## src/rtl/pipe_stage_reg.sv

```systemverilog
// pipe_stage_reg -- reusable inter-stage pipeline register for the MISC-V
// datapath (IF/ID, ID/EX, EX/MEM, MEM/WB). It carries one control bundle and
// one data bundle between adjacent stages. It has a valid/ready handshake, a
// synchronous flush, and a control bundle that is forced to zero on bubbles.
//
// Build option: define PIPE_STAGE_SKID_EN to get the two-entry skid buffer.
// In that build in_ready has no combinational path from out_ready. Without
// the macro the block is a depth-1 register, and in_ready depends
// combinationally on out_ready.
//
// Parameters:
//   CTRL_W     width of the control bundle (zeroed on bubbles)
//   DATA_W     width of the data bundle (passed through unmodified)
// Ports:
//   CLK        rising-edge clock
//   Reset      asynchronous active-low reset
//   flush      synchronous discard of all held beats
//   in_valid   upstream offers a beat
//   in_ready   block accepts the beat this cycle
//   in_ctrl    upstream control bundle
//   in_data    upstream data bundle
//   out_valid  beat presented downstream
//   out_ready  downstream consumes the beat this cycle
//   out_ctrl   control bundle, all-zero while out_valid=0
//   out_data   data bundle, holds its last value while out_valid=0
//   occupancy  number of held beats

module pipe_stage_reg #(
   parameter int unsigned CTRL_W = 4,
   parameter int unsigned DATA_W = 48
) (
   input  logic              CLK,
   input  logic              Reset,
   input  logic              flush,
   input  logic              in_valid,
   output logic              in_ready,
   input  logic [CTRL_W-1:0] in_ctrl,
   input  logic [DATA_W-1:0] in_data,
   output logic              out_valid,
   input  logic              out_ready,
   output logic [CTRL_W-1:0] out_ctrl,
   output logic [DATA_W-1:0] out_data,
   output logic [1:0]        occupancy
);

   localparam int unsigned OCC_W = 2;

   // Main register M: this register drives the outputs.
   logic              m_valid_q, m_valid_d;
   logic [CTRL_W-1:0] m_ctrl_q,  m_ctrl_d;
   logic [DATA_W-1:0] m_data_q,  m_data_d;

   logic accept_c;
   logic consume_c;

   assign consume_c = m_valid_q & out_ready;
   assign accept_c  = in_valid & in_ready;

`ifdef PIPE_STAGE_SKID_EN
   // Skid register S: it only fills while M is full and stalled.
   logic              s_valid_q, s_valid_d;
   logic [CTRL_W-1:0] s_ctrl_q,  s_ctrl_d;
   logic [DATA_W-1:0] s_data_q,  s_data_d;

   // Ready depends only on state and reset, so there is no path from out_ready.
   assign in_ready = Reset & ~s_valid_q;

   // Next-state logic. Flush has top priority. An empty or draining M
   // refills from S first, which preserves beat order.
   always_comb begin
      m_valid_d = m_valid_q;
      m_ctrl_d  = m_ctrl_q;
      m_data_d  = m_data_q;
      s_valid_d = s_valid_q;
      s_ctrl_d  = s_ctrl_q;
      s_data_d  = s_data_q;

      if (flush) begin
         m_valid_d = 1'b0;
         s_valid_d = 1'b0;
      end else if (!m_valid_q || consume_c) begin
         if (s_valid_q) begin
            m_valid_d = 1'b1;
            m_ctrl_d  = s_ctrl_q;
            m_data_d  = s_data_q;
            s_valid_d = accept_c;
            if (accept_c) begin
               s_ctrl_d = in_ctrl;
               s_data_d = in_data;
            end
         end else if (accept_c) begin
            m_valid_d = 1'b1;
            m_ctrl_d  = in_ctrl;
            m_data_d  = in_data;
         end else begin
            m_valid_d = 1'b0;
         end
      end else if (accept_c) begin
         s_valid_d = 1'b1;
         s_ctrl_d  = in_ctrl;
         s_data_d  = in_data;
      end
   end

   // State registers.
   always_ff @(posedge CLK or negedge Reset) begin
      if (!Reset) begin
         m_valid_q <= 1'b0;
         m_ctrl_q  <= '0;
         m_data_q  <= '0;
         s_valid_q <= 1'b0;
         s_ctrl_q  <= '0;
         s_data_q  <= '0;
      end else begin
         m_valid_q <= m_valid_d;
         m_ctrl_q  <= m_ctrl_d;
         m_data_q  <= m_data_d;
         s_valid_q <= s_valid_d;
         s_ctrl_q  <= s_ctrl_d;
         s_data_q  <= s_data_d;
      end
   end

   assign occupancy = OCC_W'(m_valid_q) + OCC_W'(s_valid_q);
`else
   // Depth-1 build: M can take a new beat in the same cycle it is consumed.
   assign in_ready = Reset & (~m_valid_q | out_ready);

   // Next-state logic. Flush drops both the held beat and any beat
   // accepted in the same cycle.
   always_comb begin
      m_valid_d = m_valid_q;
      m_ctrl_d  = m_ctrl_q;
      m_data_d  = m_data_q;

      if (flush) begin
         m_valid_d = 1'b0;
      end else if (!m_valid_q || consume_c) begin
         if (accept_c) begin
            m_valid_d = 1'b1;
            m_ctrl_d  = in_ctrl;
            m_data_d  = in_data;
         end else begin
            m_valid_d = 1'b0;
         end
      end
   end

   // State registers.
   always_ff @(posedge CLK or negedge Reset) begin
      if (!Reset) begin
         m_valid_q <= 1'b0;
         m_ctrl_q  <= '0;
         m_data_q  <= '0;
      end else begin
         m_valid_q <= m_valid_d;
         m_ctrl_q  <= m_ctrl_d;
         m_data_q  <= m_data_d;
      end
   end

   assign occupancy = {1'b0, m_valid_q};
`endif

   // Bubbles present an all-zero control bundle, so no write enable leaks downstream.
   assign out_valid = m_valid_q;
   assign out_ctrl  = m_valid_q ? m_ctrl_q : '0;
   assign out_data  = m_data_q;

endmodule

```

## config.mk

```make
export PLATFORM = asap7
export DESIGN_NAME = pipe_stage_reg
export DESIGN_NICKNAME = d
export VERILOG_FILES = /design/src/rtl/pipe_stage_reg.sv
export SDC_FILE = /design/constraint.sdc
export NUM_CORES = 1
export LEC_CHECK = 0
export ABC_AREA = 1
export BUFFER_PORTS_ARGS = -buffer_cell BUFx3_ASAP7_75t_R
export CAP_MARGIN = 20
export CORE_MARGIN = 1.5
export CORE_UTILIZATION = 55
export CORNER = WC
export DETAILED_ROUTE_END_ITERATION = 7
export PLACE_DENSITY = 0.87
export SYNTH_ARGS = -nofsm -noshare
export SYNTH_HDL_FRONTEND = slang
export SYNTH_SLANG_ARGS = --single-unit
```

## constraint.sdc

```tcl
# times in ps, capacitances in fF
create_clock -name CLK -period 680 [get_ports CLK]
set_clock_uncertainty 20 [all_clocks]
set_input_delay 68 -clock CLK [delete_from_list [all_inputs] [get_ports CLK]]
set_output_delay 68 -clock CLK [all_outputs]
set_load 2 [all_outputs]
```

After elaboration in Yosys (flattened, before gate mapping)
Cells that the tools add are included.

word-level totals
  bits in registers = 53
  bits of input ports = 57
  output and inout port bits = 56
  word-level logic and storage cells = 17

cells by class
  muxes and demuxes = 4
  bitwise logic cells = 6
  reductions and logical operators = 4

operator list
  kind                 number
  4-bit two-way mux    1
  1-bit bitwise AND    3
  1-bit two-way mux    3
  3-bit AND reduction  1
  1-bit NOT            2
  2-bit nonzero test   1
  1-bit logical NOT    1
  1-bit logical OR     1
  1-bit OR             1

Logic depth before layout (Yosys ltp)
Gate-level depths: netlist (run 1).

  depth in word-level cells = 7
  depth in mapped cells = 6
  mapped depth without buffers = 5

Least setup slack after synthesis (run 1)
OpenSTA, ideal clock, no wires.

  kind = reg-to-reg
  start point = register m_valid_q, in the netlist out_valid
  end point = register m_data_q[29], in the netlist out_data[29]
  library setup time = 36.9 ps
  arrival = 279.8 ps
  data required time = 623.1 ps
  setup slack = 343.3 ps
  cell stages (with the launch flop) = 7
  path buffers = 2
  clock period less this slack = 336.7 ps
  path through = DFFASRHQNx1 -> BUFx6f -> INVx3 -> AOI21x1 -> NAND2x2 -> BUFx4f -> OAI21x1

on the way
  longest elaborated chain between the ends = 5
  elaborated cells on any way between the ends = 8
  those cells by class = 5 x bitwise; 3 x reduce/logical

RTL lines
  what                           line  text
  start, declared                49    logic m_valid_q, m_valid_d;
  start signal, assigned         156   m_valid_q <= m_valid_d;
  1-bit NOT                      127   assign in_ready = Reset & (~m_valid_q | out_ready);
  1-bit OR                       127
  1-bit bitwise AND              127
  named net in_ready             36    output logic in_ready,
  1-bit bitwise AND              57    assign accept_c = in_valid & in_ready;
  3-bit AND reduction (no line)  n/a
  end signal, assigned           158   m_data_q <= m_data_d;
  end, declared                  51    logic [DATA_W-1:0] m_data_q, m_data_d;

The timed path passes the listed nets, and every way through them passes these cells.
A chain may end at the register's enable or synchronous reset.

Final worst setup path (run 1)
  start point = register m_valid_q, in the netlist out_valid
  end point = register m_valid_q, in the netlist out_valid

on the way
  longest elaborated chain between the ends = 7
  elaborated cells on any way between the ends = 11
  those cells by class = 3 x mux; 5 x bitwise; 3 x reduce/logical

RTL lines
  what               line  text
  1-bit NOT          127
  1-bit OR           127
  1-bit bitwise AND  127
  1-bit bitwise AND  57
  1-bit two-way mux  139   if (accept_c) begin
  1-bit two-way mux  138   end else if (!m_valid_q || consume_c) begin
  1-bit two-way mux  136   if (flush) begin

Parallel ways exist; a longest one is shown, timed or not. The select of a mux whose other input is x is not followed.

==> metrics.cfg, run 1 <==
[cts]
ctsResizeCount=0
postCtsSetupBuffers=0
cts_buffers=5
cts-htree-levels=2
clk_latency_ps=88
clk_pin_slew_ps=77
cts_sinks=53
cts_tree=done
cts.path.max_buffers=2
cts_root_buf=BUFx2

[power]
intPower_w=0.0001250
power_density_mw_per_mm2=3259
p_switching_w=0.00007341
leakagePower_nw=602.3
p_sw_share_pct=36.88
ir_worst_vdd_v=0.001123
pwr-share-comb_pct=42.8
clkPwrFrac_pct=17.4
power_w=0.0001990
seqPwrFrac_pct=39.8

[finish]
area_growth_pct=53.84
nNetsFinal=620
utilization_pct=86.07
antenna_cells=0
final_layout_size_suffix_gt1_share_pct=41.84

[placed_design]
finalWeightedCongestion=0.5170
hpwl_um=656.3
io_buffers=111

[floorplanning]
die_w_um=11.50
start_util_pct=55.95
rows=31
io_pins=113
die_h_um=11.50
die-area_um2=132.2
core_um2=70.96

[grt]
grt_pass1_vias=3488
grt_max_degree=53
grt_pass1_wl_um=1707
grt_overflow=0
grt_usage_pct=9.786

[worst_setup_path]
critical_path_class=flip-flop to flip-flop
critPathMaxFanout=28
worstPathRequired_ps=760
arrival_ps=599
cp-end-kind=flip-flop
worstSetupStartpointType=flip-flop

[detailed_routing]
vias=3511
finalWirelength_um=1036
wl_per_cell_um=1.655
drtAntennaViolNets=0
drc=0
via_per_inst=5.609
dr.pass1.iters=4
drt_iter0_drc=90

[logic_synthesis]
synth.top_cells.by_area=DFFASRHQNx1 51%, OAI21x1 31%, INVx1 12%
synthesis.area_um2=39.70
syn_avg_cell_area_um2=0.1341
synth_top_area_cell=DFFASRHQNx1
synth_cell_types=14
syn_inst=296
ys_warn_count=1
yosysSeqAreaShare_pct=50.61
synth_top_area_share_pct=50.61
ys_ff_latch=53

[timing]
fmax_mhz=1928
fin_setup_tns_ps=0
finalMaxSlewViolations=0
max_slew_margin_pct=16.54
rsz0062_at_grt=no
setup_viol=0
period_share_pct=76.28
worst-slew-pin-transition_ps=267.1
fin_crit_ps=518.7
hold_violations=0

[hold_path]
hold_class=input pin to flip-flop

[job]
maxCapViolations=0

[outcome]
status=finished, final reports clean

-- power by group through the flow --
stage	registers, W	clock network (W)	logic, W
floorplan	0.0000802	0	0.0000475
detailed placement	0.0000809	0	0.0000764
global placement	0.0000807	0	0.0000753
global route	0.0000799	0.0000367	0.0000902
finish	0.0000792	0.0000346	0.0000852
CTS	0.0000792	0.0000350	0.0000845
-- critical path, cell delays in order (launching register included) --
cell and delay [ps]:
DFFASRHQNx1 158, INVx3 30, AOI21x1 31, NAND2x2 108, BUFx5 110, NAND2x1 22, BUFx2 33
-- layout make-up --
cell class,instances,area [um^2]
clock buffers,6,0.5686
clock inverters,2,0.1458
fillers,289,9.885
inverters,109,4.797
multi-input cells,114,13.12
flip-flops and latches,53,20.09
well taps,62,1.808
tie cells,54,2.362
repair buffers,226,18.18
-- stage by stage --
stage               cells  setup slack (ps)  hold WS [ps]  area (um^2)
finish                626             161.3         18.33        61.08
floorplan             348             343.3         19.75        41.98
detailed placement    508             180.8         72.76        52.34
CTS                   620             185.8        -28.66        60.64
global route          626             148.9         14.68        61.08
global placement      508             187.6         71.82        52.34
-- sequential cells by signal, indices dropped and copies added, names as in the netlist --
| register | flops |
|---|---|
| m_ctrl_q | 4 |
| out_data | 48 |
| out_valid | 1 |
-- worst paths after layout --
check | startpoint | to | slack [ps] | cells past startpoint
worst max-delay path | out_valid | out_valid | 161 | 6
worst min-delay path | in_data[41] | out_data[41] | 18 | 5
worst max register to register | out_valid | out_valid | 161 | 6
worst min register to register | out_data[34] | out_data[34] | 72 | 3
min in group asynchronous | Reset | out_data[19] | 30 | 3
max in group asynchronous | Reset | out_data[8] | 549 | 3
-- cell usage after synthesis --
cell type,number
INVx3,1
INVx1,108
NAND2x1,2
BUFx4f,5
OAI21x1,105
OR3x1,1
TIEHIx1,1
NOR2x1,4
DFFASRHQNx1,53
NAND2x2,1
TIELOx1,1
BUFx6f,1
AOI21x1,1
BUFx2,12
-- timing repair --
item | CTS | global route
endpoints found under the hold margin | 79 | 2
hold buffers | 104 | 6
setup endpoints to repair | 0 | 0
-- cells by family (layout without fill, tap and decap cells) --
kind of cell	Yosys count	after routing	share of synthesized area [%]
AOI/OAI and AO/OA	106	106	31.14
buffers and inverters	127	343	16.12
DFF	53	53	50.61
other	2	54	0.2203
and+or+nand+nor	8	8	1.910
-- per-layer routing --
| metal | up-vias | wire length, um | GRT usage (%) |
|---|---|---|---|
| M1 | 1345 | - | - |
| M2 | 1832 | 305 | 19.36 |
| M3 | 269 | 534 | 20.63 |
| M4 | 65 | 136 | 4.428 |
| M5 | 0 | 58 | 3.405 |
| M6 | 0 | 0 | 0 |
| M7 | - | 0 | 0 |
-- cells in the final DEF (no fill, tap or decap) --
cell | netlist | final
BUFx5 | 0 | 2
BUFx3 | 0 | 111
BUFx10 | 0 | 1
TIELOx1 | 1 | 1
INVx3 | 1 | 3
AOI21x1 | 1 | 1
DFFASRHQNx1 | 53 | 53
NAND2x1 | 2 | 2
INVx1 | 108 | 108
NOR2x1 | 4 | 4
OR3x1 | 1 | 1
BUFx2 | 12 | 118
NAND2x2 | 1 | 1
OAI21x1 | 105 | 105
TIEHIx1 | 1 | 53
No activity file was read; power rests on OpenSTA's default activity.
==> run 2: changes to the inputs <==
--- a/config.mk
+++ b/config.mk
@@ -9,10 +9,10 @@
 export BUFFER_PORTS_ARGS = -buffer_cell BUFx3_ASAP7_75t_R
 export CAP_MARGIN = 20
 export CORE_MARGIN = 1.5
-export CORE_UTILIZATION = 55
+export CORE_UTILIZATION = 51
 export CORNER = WC
 export DETAILED_ROUTE_END_ITERATION = 7
-export PLACE_DENSITY = 0.87
+export PLACE_DENSITY = 0.82
 export SYNTH_ARGS = -nofsm -noshare
 export SYNTH_HDL_FRONTEND = slang
 export SYNTH_SLANG_ARGS = --single-unit
==> constraint.sdc (replaced) <==
# times in ps, capacitances in fF
create_clock -name CLK -period 490 [get_ports CLK]
set_clock_uncertainty 20 [all_clocks]
set_input_delay 49 -clock CLK [delete_from_list [all_inputs] [get_ports CLK]]
set_output_delay 49 -clock CLK [all_outputs]
set_load 2 [all_outputs]
==> metrics.cfg, run 2 (synthesized netlist as in run 1, its figures left out) <==
[outcome]
status=finished, final reports clean  ; unchanged

[placed_design]
hpwl_um=668.9  ; was 656.3 um
finalWeightedCongestion=0.5253  ; was 0.5170
io_buffers=111  ; unchanged
dp_slack_ps=88.79  ; was 180.8 ps

[grt]
grt_pass1_vias=3536  ; was 3,488
grt_max_degree=53  ; unchanged
grt_overflow=0  ; unchanged
grt_usage_pct=9.256  ; was 9.786%
grt_pass1_wl_um=1658  ; was 1707 um

[cts]
clk_pin_slew_ps=70  ; was 77 ps
cts-htree-levels=2  ; unchanged
cts_buffers=5  ; unchanged
cts_sinks=53  ; unchanged
cts_root_buf=BUFx2  ; unchanged
cts_tree=done  ; unchanged
clk_latency_ps=84  ; was 88 ps
ctsResizeCount=0  ; unchanged
cts.path.max_buffers=2  ; unchanged

[power]
leakagePower_nw=615.8  ; was 602.3 nW
power_w=0.0002843  ; was 0.0001990 W
power_density_mw_per_mm2=4599  ; was 3259 mW/mm^2
ir_worst_vdd_v=0.001850  ; was 0.001123 V

[worst_setup_path]
r2r-start=out_valid  ; unchanged
cp-end-kind=flip-flop  ; unchanged
critical_path_class=flip-flop to flip-flop  ; unchanged
crit_start=out_valid  ; unchanged
worstPathRequired_ps=525  ; was 760 ps
critPathMaxFanout=33  ; was 28
arrival_ps=453  ; was 599 ps
worstSetupStartpointType=flip-flop  ; unchanged

[finish]
final_layout_size_suffix_gt1_share_pct=42.36  ; was 41.84%
multiInputGateArea_um2=13.12  ; unchanged
layout_common_cells=121 x BUFx2, 112 x BUFx3, 108 x INVx1  ; was 118 x BUFx2, 111 x BUFx3, 108 x INVx1
layout_commonest_cell=BUFx2  ; unchanged
nNetsFinal=625  ; was 620
antenna_cells=0  ; unchanged
seq_area_um2=20.09  ; unchanged
largest_register_ffs=48  ; unchanged
area_growth_pct=55.71  ; was 53.84%
fillCellCount=362  ; was 289

[timing]
max_slew_margin_pct=35.05  ; was 16.54%
setup_slack_ps=72.95  ; was 161.3 ps
rsz0062_at_grt=no  ; unchanged
fin_setup_tns_ps=0  ; unchanged
finalMaxSlewViolations=0  ; unchanged
worst-slew-pin-transition_ps=207.8  ; was 267.1 ps
whs_ps=4.986  ; was 18.33 ps
setup_viol=0  ; unchanged
period_share_pct=85.11  ; was 76.28%
hold_violations=0  ; unchanged
fin_crit_ps=417.0  ; was 518.7 ps
fmax_mhz=2398  ; was 1928 MHz

[detailed_routing]
drc=0  ; unchanged
drt_iter0_drc=105  ; was 90
wl_per_cell_um=1.632  ; was 1.655 um
finalWirelength_um=1033  ; was 1036 um
drtAntennaViolNets=0  ; unchanged
via_per_inst=5.543  ; was 5.609
vias=3509  ; was 3,511
dr.pass1.iters=2  ; was 4

[floorplanning]
die_h_um=11.82  ; was 11.50 um
die-area_um2=139.8  ; was 132.2 um^2
io_pins=113  ; unchanged
core_um2=76.05  ; was 70.96 um^2
start_util_pct=52.20  ; was 55.95%
rows=32  ; was 31
die_w_um=11.82  ; was 11.50 um

[hold_path]
hold_start=in_data[4]  ; was in_data[41]
hold_class=input pin to flip-flop  ; unchanged

[job]
maxCapViolations=0  ; unchanged

run 2: final timing paths:
| path | endpoint | slack [ps] | cells past startpoint |
|---|---|---|---|
| setup / recovery | out_data[36] | 73 | 4 |
| min in group asynchronous | out_data[46] | 10 | 3 |
| hold / removal | out_data[4] | 5 | 5 |
| max in group asynchronous | out_data[36] | 373 | 3 |
| setup reg to reg | out_data[36] | 73 | 4 |
| hold reg to reg | out_data[23] | 73 | 3 |
run 2: through the flow:
step           std cells  utilization (%)  cell area [um^2]
2_1_floorplan        348                -             41.98
3_3_place_gp         512            69.25             52.66
3_5_place_dp         512            69.25             52.66
4_1_cts              628            80.81             61.45
5_1_grt              633            81.29             61.82
6_report             633            81.29             61.82
run 2: layer usage:
layer  wire length [um]  part of all wire, %  vias to the layer above  GRT usage (%)
M1                    -                    -                     1355              -
M2                  331                   32                     1861          19.19
M3                  510                   49                      241          19.18
M4                  128                   12                       52          4.022
M5                   63                  6.1                        0          2.981
M6                    0                    0                        0              0
M7                    0                    0                        -              0
run 2: repair_timing:
| item | CTS | global route |
|---|---|---|
| hold endpoints to repair | 93 | 27 |
| hold buffers | 108 | 5 |
| setup buffers | 0 | 0 |
run 2: worst max-delay path, cell delays in order (launching register included):
cell	delay, ps
DFFASRHQNx1	155
OAI21x1	40
BUFx3	103
OAI21x1	40
OAI21x1	18
run 2: layout make-up:
type                       count  share of cell area [%]
tie                           54                   3.821
timing repair buffer         231                   30.19
multi-input combinational    114                   21.23
clock buffer                   8                   1.486
sequential                    53                   32.50
tap                           64                   3.019
inverter                     109                   7.759
run 2: where the power goes:
group	switching (W)	internal, W	leakage, nW
logic	0.0000646	0.0000538	480
registers	0.00000604	0.000104	120
clock network	0.0000299	0.0000257	15.6
total	0.000101	0.000183	616
==> run 3: changes to the inputs <==
--- a/config.mk
+++ b/config.mk
@@ -13,6 +13,7 @@
 export CORNER = WC
 export DETAILED_ROUTE_END_ITERATION = 7
 export PLACE_DENSITY = 0.82
+export REMOVE_ABC_BUFFERS = 1
 export SYNTH_ARGS = -nofsm -noshare
 export SYNTH_HDL_FRONTEND = slang
 export SYNTH_SLANG_ARGS = --single-unit
==> metrics.cfg, run 3 (synthesized netlist as in run 1, its figures left out) <==
[outcome]
status=finished, final reports clean  ; unchanged

[placed_design]
io_buffers=111  ; unchanged
hpwl_um=663.6  ; was 668.9 um
placedCellCount=512  ; unchanged
finalWeightedCongestion=0.5082  ; was 0.5253

[grt]
grt_pass1_vias=3444  ; was 3,536
grt_pass1_wl_um=1619  ; was 1658 um
grt_max_degree=53  ; unchanged
grt_overflow=0  ; unchanged
grt_usage_pct=8.949  ; was 9.256%

[finish]
utilization_pct=80.58  ; was 81.29%
antenna_cells=0  ; unchanged
largest_register_ffs=48  ; unchanged
nNetsFinal=622  ; was 625
layout.cells.non_filler=630  ; was 633
area_growth_pct=54.35  ; was 55.71%
final_layout_size_suffix_gt1_share_pct=42.05  ; was 42.36%
layout_commonest_cell=BUFx2  ; unchanged
layout_common_cells=120 x BUFx2, 113 x BUFx3, 108 x INVx1  ; was 121 x BUFx2, 112 x BUFx3, 108 x INVx1

[worst_setup_path]
ff2ff_setup_slack_ps=54  ; was 73 ps
cp-end-kind=flip-flop  ; unchanged
worstPathRequired_ps=537  ; was 525 ps
critical_path_class=flip-flop to flip-flop  ; unchanged
worstSetupStartpointType=flip-flop  ; unchanged
arrival_ps=482  ; was 453 ps
critPathMaxFanout=17  ; was 33

[detailed_routing]
dr.pass1.iters=4  ; was 2
via_per_inst=5.557  ; was 5.543
drc=0  ; unchanged
drtAntennaViolNets=0  ; unchanged
route.m4.wl_um=117  ; was 128 um
drt_iter0_drc=70  ; was 105
wl_per_cell_um=1.584  ; was 1.632 um
wl_m2_um=325  ; was 331 um
vias=3501  ; was 3,509
m3WireLength_um=500  ; was 510 um
finalWirelength_um=998  ; was 1033 um

[cts]
clk_latency_ps=84  ; about the same
cts_sinks=53  ; unchanged
cts_buffers=5  ; unchanged
cts.path.max_buffers=2  ; unchanged
ctsResizeCount=0  ; unchanged
clk_pin_slew_ps=66  ; was 70 ps
cts_tree=done  ; unchanged
cts-htree-levels=2  ; unchanged
cts_root_buf=BUFx2  ; unchanged

[timing]
fin_setup_tns_ps=0  ; unchanged
hold_violations=0  ; unchanged
period_share_pct=88.91  ; was 85.11%
worst-slew-pin-transition_ps=254.0  ; was 207.8 ps
fin_crit_ps=435.6  ; was 417.0 ps
setup_viol=0  ; unchanged
max_slew_margin_pct=20.63  ; was 35.05%
rsz0062_at_grt=no  ; unchanged
whs_ps=5.447  ; was 4.986 ps
fmax_mhz=2295  ; was 2398 MHz
finalMaxSlewViolations=0  ; unchanged

[power]
ir_worst_vdd_v=0.001713  ; was 0.001850 V
power_density_mw_per_mm2=4409  ; was 4599 mW/mm^2
leakagePower_nw=605.9  ; was 615.8 nW

[floorplanning]
die_w_um=11.82  ; unchanged
core_um2=76.05  ; unchanged
rows=32  ; unchanged
io_pins=113  ; unchanged
start_util_pct=52.20  ; unchanged
die_h_um=11.82  ; unchanged
die-area_um2=139.8  ; unchanged

[hold_path]
hold_class=input pin to asynchronous set/reset pin  ; was input pin to flip-flop

[job]
maxCapViolations=0  ; unchanged

## run 3: cell count changes in the layout (fill, tap and decap cells not counted), sizes merged
cell / change
BUF: -3
## run 3: cell type report
| cell class | instances | area (um^2) |
|---|---|---|
| clock buffers | 8 | 0.5832 |
| fillers | 376 | 14.77 |
| inverters | 109 | 4.797 |
| multi-input cells | 114 | 13.12 |
| flip-flops and latches | 53 | 20.09 |
| well taps | 64 | 1.866 |
| tie cells | 54 | 2.362 |
| repair buffers | 228 | 18.46 |
## run 3: what timing repair did
item | 4_1_cts | 5_1_grt
endpoints found under the hold margin | 72 | 1
endpoints found under the setup margin | 0 | 0
hold buffers | 106 | 4
setup buffers | 0 | 0
## run 3: critical path, cell delays in order, from the launching register on
cell	delay, ps
DFFASRHQNx1	151
INVx3	32
AOI21x1	37
NAND2x2	60
BUFx3	64
NAND2x1	21
BUFx2	28
## run 3: stage by stage
stage / cell area, um^2 / setup slack (ps) / power (W)
after floorplan: 40.37 / -330.6 / 0.0001767
after global routing: 61.28 / 40.88 / 0.0002810
after CTS: 60.99 / 71.47 / 0.0002702
after detailed placement: 52.68 / 79.28 / 0.0002187
final: 61.28 / 54.36 / 0.0002702
after global placement: 52.68 / 85.02 / 0.0002169
## run 3: path summary, 6_finish.rpt
check,start,to,depth (start not counted)
setup / recovery,out_valid,out_valid,6
hold / removal,Reset,out_data[26],3
setup reg to reg,out_valid,out_valid,6
hold reg to reg,out_data[21],out_data[21],3
max in group asynchronous,Reset,out_data[9],3
min in group CLK,in_data[23],out_data[23],5
## run 3: report_power, final
group | internal (W) | switching (W)
clock network | 0.0000128 | 0.0000296
logic | 0.0000537 | 0.0000639
registers | 0.000104 | 0.00000594
total | 0.000170 | 0.0000994
## run 3: metal layers
layer  GRT usage, %  part of all wire, %  vias up
M3            18.72                   50      261
M6                0                    0        0
M5            3.070                  5.5        0
M7                0                    0        -
M2            18.93                   33     1830
M4            3.038                   12       61
M1                -                    -     1349
